`src/rtl/zero_cross_edge.sv`:
```
// zero_cross_edge: raster scan of a 3x3 signed Laplacian window per pixel with thresholded
// zero-crossing classification, streamed out through a credit-managed FWFT FIFO.

module zc_pair #(
  parameter int PXL_BITS = 12
) (
  input  logic [PXL_BITS-1:0] i_a,
  input  logic [PXL_BITS-1:0] i_b,
  input  logic [PXL_BITS-1:0] i_thresh,
  output logic                o_hit
);
  logic signed [PXL_BITS:0] w_a, w_b, w_d;
  logic        [PXL_BITS:0] w_mag;
  logic w_an, w_ap, w_bn, w_bp, w_cross;

  // One extra bit keeps |a-b| exact across the full signed range.
  assign w_a   = {i_a[PXL_BITS-1], i_a};
  assign w_b   = {i_b[PXL_BITS-1], i_b};
  assign w_d   = w_a - w_b;
  assign w_mag = w_d[PXL_BITS] ? -w_d : w_d;

  assign w_an    = i_a[PXL_BITS-1];
  assign w_ap    = !i_a[PXL_BITS-1] && (|i_a);
  assign w_bn    = i_b[PXL_BITS-1];
  assign w_bp    = !i_b[PXL_BITS-1] && (|i_b);
  assign w_cross = (w_an && w_bp) || (w_ap && w_bn);
  assign o_hit   = w_cross && (w_mag >= {1'b0, i_thresh});
endmodule

module zero_cross_edge #(
  parameter int IMG_WD     = 8,
  parameter int IMG_HT     = 8,
  parameter int COORD_BITS = 3,
  parameter int WIN_WD     = 3,
  parameter int WIN_HT     = 3,
  parameter int PXL_BITS   = 12,
  parameter int FIFO_DEPTH = 4
) (
  input  logic                                clk,
  input  logic                                rst_n,
  input  logic                                start,
  input  logic [PXL_BITS-1:0]                 thresh,
  output logic                                busy,
  output logic                                done,
  output logic                                rd_en,
  output logic [COORD_BITS-1:0]               rd_x,
  output logic [COORD_BITS-1:0]               rd_y,
  input  logic [WIN_HT*WIN_WD*PXL_BITS-1:0]   rd_data_flat,
  output logic                                out_valid,
  input  logic                                out_ready,
  output logic                                out_edge,
  output logic [COORD_BITS-1:0]               out_x,
  output logic [COORD_BITS-1:0]               out_y,
  output logic                                out_last
);
  localparam int NPAIR = 4;
  localparam int PTR_W = $clog2(FIFO_DEPTH);
  localparam int CNT_W = PTR_W + 1;
  localparam logic [COORD_BITS-1:0] X_LAST = COORD_BITS'(IMG_WD - 1);
  localparam logic [COORD_BITS-1:0] Y_LAST = COORD_BITS'(IMG_HT - 1);

  typedef enum logic [1:0] {S_IDLE, S_SCAN, S_DRAIN, S_DONE} state_t;
  typedef struct packed {
    logic                  edg;
    logic [COORD_BITS-1:0] x;
    logic [COORD_BITS-1:0] y;
    logic                  last;
  } beat_t;

  state_t                r_state, w_state_nxt;
  logic [PXL_BITS-1:0]   r_thresh;
  logic [COORD_BITS-1:0] r_cur_x, r_cur_y;
  logic                  r_rd_pend;
  logic [COORD_BITS-1:0] r_rd_x, r_rd_y;
  logic                  r_rd_last;
  logic                  w_cur_last, w_credit_ok;

  beat_t                 r_mem [FIFO_DEPTH];
  logic [PTR_W-1:0]      r_wr, r_rd;
  logic [CNT_W-1:0]      r_cnt;
  beat_t                 w_push_beat, w_head;
  logic                  w_push, w_pop;

  logic [NPAIR-1:0][PXL_BITS-1:0] w_pa, w_pb;
  logic [NPAIR-1:0]               w_hit;
  logic                           w_unused_ctr;

  // Opposing pairs around the centre: horizontal, vertical, main and anti diagonal.
  assign w_pa[0] = rd_data_flat[(1*WIN_WD+0)*PXL_BITS +: PXL_BITS];
  assign w_pb[0] = rd_data_flat[(1*WIN_WD+2)*PXL_BITS +: PXL_BITS];
  assign w_pa[1] = rd_data_flat[(0*WIN_WD+1)*PXL_BITS +: PXL_BITS];
  assign w_pb[1] = rd_data_flat[(2*WIN_WD+1)*PXL_BITS +: PXL_BITS];
  assign w_pa[2] = rd_data_flat[(0*WIN_WD+0)*PXL_BITS +: PXL_BITS];
  assign w_pb[2] = rd_data_flat[(2*WIN_WD+2)*PXL_BITS +: PXL_BITS];
  assign w_pa[3] = rd_data_flat[(0*WIN_WD+2)*PXL_BITS +: PXL_BITS];
  assign w_pb[3] = rd_data_flat[(2*WIN_WD+0)*PXL_BITS +: PXL_BITS];
  assign w_unused_ctr = ^rd_data_flat[(1*WIN_WD+1)*PXL_BITS +: PXL_BITS];

  for (genvar i = 0; i < NPAIR; i++) begin : g_pair
    zc_pair #(.PXL_BITS(PXL_BITS)) u_pair (
      .i_a(w_pa[i]), .i_b(w_pb[i]), .i_thresh(r_thresh), .o_hit(w_hit[i])
    );
  end

  // Credits cover both queued beats and the read whose data lands this cycle.
  assign w_credit_ok = ({1'b0, r_cnt} + (CNT_W+1)'(r_rd_pend)) < (CNT_W+1)'(FIFO_DEPTH);
  assign w_cur_last  = (r_cur_x == X_LAST) && (r_cur_y == Y_LAST);
  assign rd_x        = r_cur_x;
  assign rd_y        = r_cur_y;

  assign w_push      = r_rd_pend;
  assign w_push_beat = {|w_hit, r_rd_x, r_rd_y, r_rd_last};
  assign w_head      = r_mem[r_rd];
  assign out_valid   = (r_cnt != '0);
  assign w_pop       = out_valid && out_ready;
  assign out_edge    = out_valid && w_head.edg;
  assign out_x       = out_valid ? w_head.x : '0;
  assign out_y       = out_valid ? w_head.y : '0;
  assign out_last    = out_valid && w_head.last;

  always_comb begin
    w_state_nxt = r_state;
    rd_en       = 1'b0;
    busy        = 1'b0;
    done        = 1'b0;
    case (r_state)
      S_IDLE:  if (start) w_state_nxt = S_SCAN;
      S_SCAN: begin
        busy  = 1'b1;
        rd_en = w_credit_ok;
        if (w_credit_ok && w_cur_last) w_state_nxt = S_DRAIN;
      end
      S_DRAIN: begin
        busy = 1'b1;
        if (w_pop && w_head.last && !r_rd_pend) w_state_nxt = S_DONE;
      end
      S_DONE: begin
        done        = 1'b1;
        w_state_nxt = S_IDLE;
      end
      default: w_state_nxt = S_IDLE;
    endcase
  end

  always_ff @(posedge clk or negedge rst_n) begin
    if (!rst_n) begin
      r_state   <= S_IDLE;
      r_thresh  <= '0;
      r_cur_x   <= '0;
      r_cur_y   <= '0;
      r_rd_pend <= 1'b0;
      r_rd_x    <= '0;
      r_rd_y    <= '0;
      r_rd_last <= 1'b0;
    end else begin
      r_state   <= w_state_nxt;
      r_rd_pend <= rd_en;
      if (r_state == S_IDLE && start) begin
        r_thresh <= thresh;
        r_cur_x  <= '0;
        r_cur_y  <= '0;
      end
      if (rd_en) begin
        r_rd_x    <= r_cur_x;
        r_rd_y    <= r_cur_y;
        r_rd_last <= w_cur_last;
        if (r_cur_x == X_LAST) begin
          r_cur_x <= '0;
          r_cur_y <= (r_cur_y == Y_LAST) ? '0 : r_cur_y + COORD_BITS'(1);
        end else begin
          r_cur_x <= r_cur_x + COORD_BITS'(1);
        end
      end
    end
  end

  always_ff @(posedge clk) begin
    if (w_push) r_mem[r_wr] <= w_push_beat;
  end

  always_ff @(posedge clk or negedge rst_n) begin
    if (!rst_n) begin
      r_wr  <= '0;
      r_rd  <= '0;
      r_cnt <= '0;
    end else begin
      if (w_push) r_wr <= r_wr + PTR_W'(1);
      if (w_pop)  r_rd <= r_rd + PTR_W'(1);
      r_cnt <= r_cnt + CNT_W'(w_push) - CNT_W'(w_pop);
    end
  end

  a_no_overflow: assert property (@(posedge clk) disable iff (!rst_n)
    !(w_push && !w_pop && r_cnt == CNT_W'(FIFO_DEPTH)));
endmodule

```
`config.mk`:
```
export PLATFORM = asap7
export DESIGN_NAME = zero_cross_edge
export DESIGN_NICKNAME = d
export VERILOG_FILES = /design/src/rtl/zero_cross_edge.sv
export SDC_FILE = /design/constraint.sdc
export NUM_CORES = 1
export LEC_CHECK = 0
export BUFFER_PORTS_ARGS = -buffer_cell BUFx2_ASAP7_75t_R
export CAP_MARGIN = 20
export CORE_MARGIN = 1
export CORE_UTILIZATION = 42
export CORNER = TC
export CTS_CLUSTER_SIZE = 30
export DETAILED_ROUTE_END_ITERATION = 10
export PLACE_DENSITY = 0.7
export SLEW_MARGIN = 10
export SYNTH_ARGS = -nofsm -noshare
export SYNTH_HDL_FRONTEND = slang
export SYNTH_HIERARCHICAL = 1
export SYNTH_MINIMUM_KEEP_SIZE = 0
export SYNTH_SLANG_ARGS = --single-unit
```
`constraint.sdc`:
```
# times in ps, capacitances in fF
create_clock -name clk -period 920 [get_ports clk]
set_clock_uncertainty 20 [all_clocks]
set_input_delay 92 -clock clk [delete_from_list [all_inputs] [get_ports clk]]
set_output_delay 92 -clock clk [all_outputs]
set_load 2 [all_outputs]
```
==> results_dict.tcl <==
set metrics [dict create \
    io_buffer_count 129 \
    dp_hpwl_um 2150 \
    hp-class "primary input to async pin" \
    path_clk_slew_ps 24 \
    ant_nets 0 \
    die_area_um2 390 \
    crit_path_end_kind "register" \
    synth_cells 1115 \
    viasPerCell 7.27 \
    chipHeight_um 19.7 \
    final_nets 1390 \
    final_common_cell "INVx1" \
    cts_setup_buffers 0 \
    cts_tree "done" \
    grt-ovfl-total 0 \
    synth-seq-area-share_pct 17.1 \
    drv_slew 0 \
    final.min_clock_period_ps 793 \
    die_w_um 19.7 \
    required_ps 958 \
    grt_max_degree 36 \
    instances_no_fill 1392 \
    ys_ff_latch 67 \
    max_freq_mhz 1260 \
    dr.pass1.iters 3 \
    crit_type "primary input to register" \
    drcViolationCount 0 \
    critical_path.cell_chain "BUFx2, INVx1, OA211x2, AO211x2, OR3x1, AND2x2, MAJx2, MAJx2, MAJx2, MAJx2, FAx1, AO21x1, AND2x2, AND2x2, OA211x2, AND4x2, OA21x2, AO31x2, XNOR2x2, OA211x2, AO22x2, OR4x1, OR4x1, OA21x2" \
    powerDensity_nw_per_um2 4690 \
    path_delay_family "compound AO/OA/AOI/OAI gates" \
    post_cts_resized 0 \
    synth_flop_cell "DFFASRHQNx1" \
    first_iter_violations 188 \
    setup_viol 0 \
    cp-start-kind "primary input" \
    boundaryPins 142 \
    wl_um 2590 \
    critPathArrivalTime_ps 831 \
    cts_buffer_depth 2 \
    synth.area.top_cells "DFFASRHQNx1, XNOR2x2, DFFHQNx1, AND2x2, NAND2x1" \
    antennaDiodeCount 0 \
    fin_crit_sh_pct 86.2 \
    rsz0062_at_grt "no" \
    outcome "completed" \
    synth_top_area_share_pct 10.0 \
    core_area_um2 311 \
    ys_warn_count 36 \
    grt_pass1_vias 9486 \
    tightest_slew_ps 167 \
    final_cell_mix "INVx1, BUFx2, AND2x2, NAND2x1, XNOR2x2" \
    num_rows 65 \
    vdd_drop_max_uv 1540 \
    p_leak_nw 106 \
    post-layout-total-power_mw 0.686 \
    fin_ws_ps 127 \
    clock-sinks 67 \
    syn_area_per_cell_um2 0.119 \
    crit_top_cell "MAJx2" \
    syn-cell-area_um2 132 \
    path_max_fanout 5 \
    cts_buffers 9 \
    timing.setup.tns_ps 0 \
    synth-async-reset-ratio_pct 52.2 \
    insertion_delay_ps 64 \
    yosys.area.top_type "DFFASRHQNx1" \
    hold_viol 0 \
    drv_cap 0 \
    dp.cells 1376 \
    h-tree-depth 3 \
    wire_per_inst_um 1.86 \
    synthToLayoutAreaGrowth_pct 10.7 \
    path_buf_inv 2 \
    pre_cts_ws_ps 57.9 \
    holdWs_ps 27.7 \
    track_usage_pct 8.01 \
    fillers 1617 \
    gp_congestion 0.556 \
    grt_first_pass_wirelength_um 4210 \
    dr_total_vias 10100 \
    slowest_delay_ps 48 \
    slew_headroom_pct 48.0 \
    drive_gt1_share_pct 45.1 \
    ys_types 48 \
    cts_hold_buf 0 \
    root_buffer "BUFx4" \
    critPathSlowestCell "OR4x1" \
    start_util_pct 42.5 \
]
[where the power goes]
part | internal [mW] | leakage [nW] | switching [mW]
logic | 0.221 | 89.7 | 0.202
clock network | 0.0463 | 3.33 | 0.0351
registers | 0.144 | 13.1 | 0.0376
total | 0.411 | 106 | 0.275
[flip-flops by register name (all words and copies together), names as in the netlist]
name and cells:
r_rd_pend 1, rd_x 3, r_state 2, r_rd_last 1, r_rd_x 3, r_thresh 12, r_mem 32, r_cnt 3
r_wr 2, r_rd 2, rd_y 3, r_rd_y 3
[logic make-up after synthesis]
family / Yosys count / share of synthesized area [%]
adders and majority gates: 57 / 6.15
DFF: 67 / 17.1
and+or+nand+nor: 419 / 30.0
xor gates and xnor gates: 100 / 12.1
other: 1 / 0.0331
buffers and inverters: 179 / 7.24
AOI/OAI and AO/OA: 292 / 27.3
[cell usage after synthesis, types with 5 or more instances]
master,instances
OR5x1,16
AOI211x1,8
OAI21x1,10
BUFx3,5
OR4x1,26
AND2x2,90
AOI21x1,33
BUFx2,24
AND4x1,8
OR3x1,36
DFFHQNx1,32
AOI221x1,12
XNOR2x2,74
INVx1,140
NAND2x1,87
XOR2x2,26
AND5x1,8
AO211x2,12
DFFASRHQNx1,35
OA21x2,59
AND3x1,40
FAx1,9
MAJx2,48
AO21x1,73
AO22x2,5
NAND3x1,11
OR2x2,38
BUFx6f,7
OA211x2,41
NOR3x1,11
OAI22x1,8
AO22x1,8
NOR2x1,41
AO31x2,8
[worst paths after layout]
check | from | end | slack, ps | cells past startpoint
setup reg to reg | r_thresh[1]$_DFFE_PN0P_ | r_mem[3][7]$_DFFE_PP_ | 449 | 13
setup / recovery | rd_data_flat[38] | r_mem[3][7]$_DFFE_PP_ | 127 | 24
hold / removal | rst_n | r_rd[0]$_DFFE_PN0P_ | 28 | 1
max in group asynchronous | rst_n | r_thresh[10]$_DFFE_PN0P_ | 811 | 1
hold reg to reg | r_mem[1][5]$_DFFE_PP_ | r_mem[1][5]$_DFFE_PP_ | 33 | 1
min in group clk | r_mem[1][5]$_DFFE_PP_ | r_mem[1][5]$_DFFE_PP_ | 33 | 1
[metrics by stage]
step                area [µm²]  util (%)
global placement           144      46.3
detailed placement         144      46.3
global route               146      47.1
finish                     146      47.1
CTS                        146      47.1
floorplan                  134         -
[area by class of cell]
class	instances	area [µm²]	share of cell area [%]
multi-input combinational	868	100	68.3
sequential	67	22.6	15.4
timing repair buffer	134	9.84	6.72
inverter	142	6.25	4.27
tap	130	3.79	2.59
clock buffer	12	2.00	1.36
tie	35	1.53	1.05
clock inverter	4	0.408	0.279
[metal layers]
layer  routed length, µm  track usage (%)  vias to the layer above  part of all wire [%]
M1                     -                -                     4124                     -
M2                   987             17.5                     5517                    38
M3                  1320             17.3                      395                    51
M4                   201             2.23                       80                   7.8
M5                    77             1.57                        0                   3.0
M6                     0                0                        0                     0
M7                     0                0                        -                     0
No activity file was read; power rests on OpenSTA's default activity.
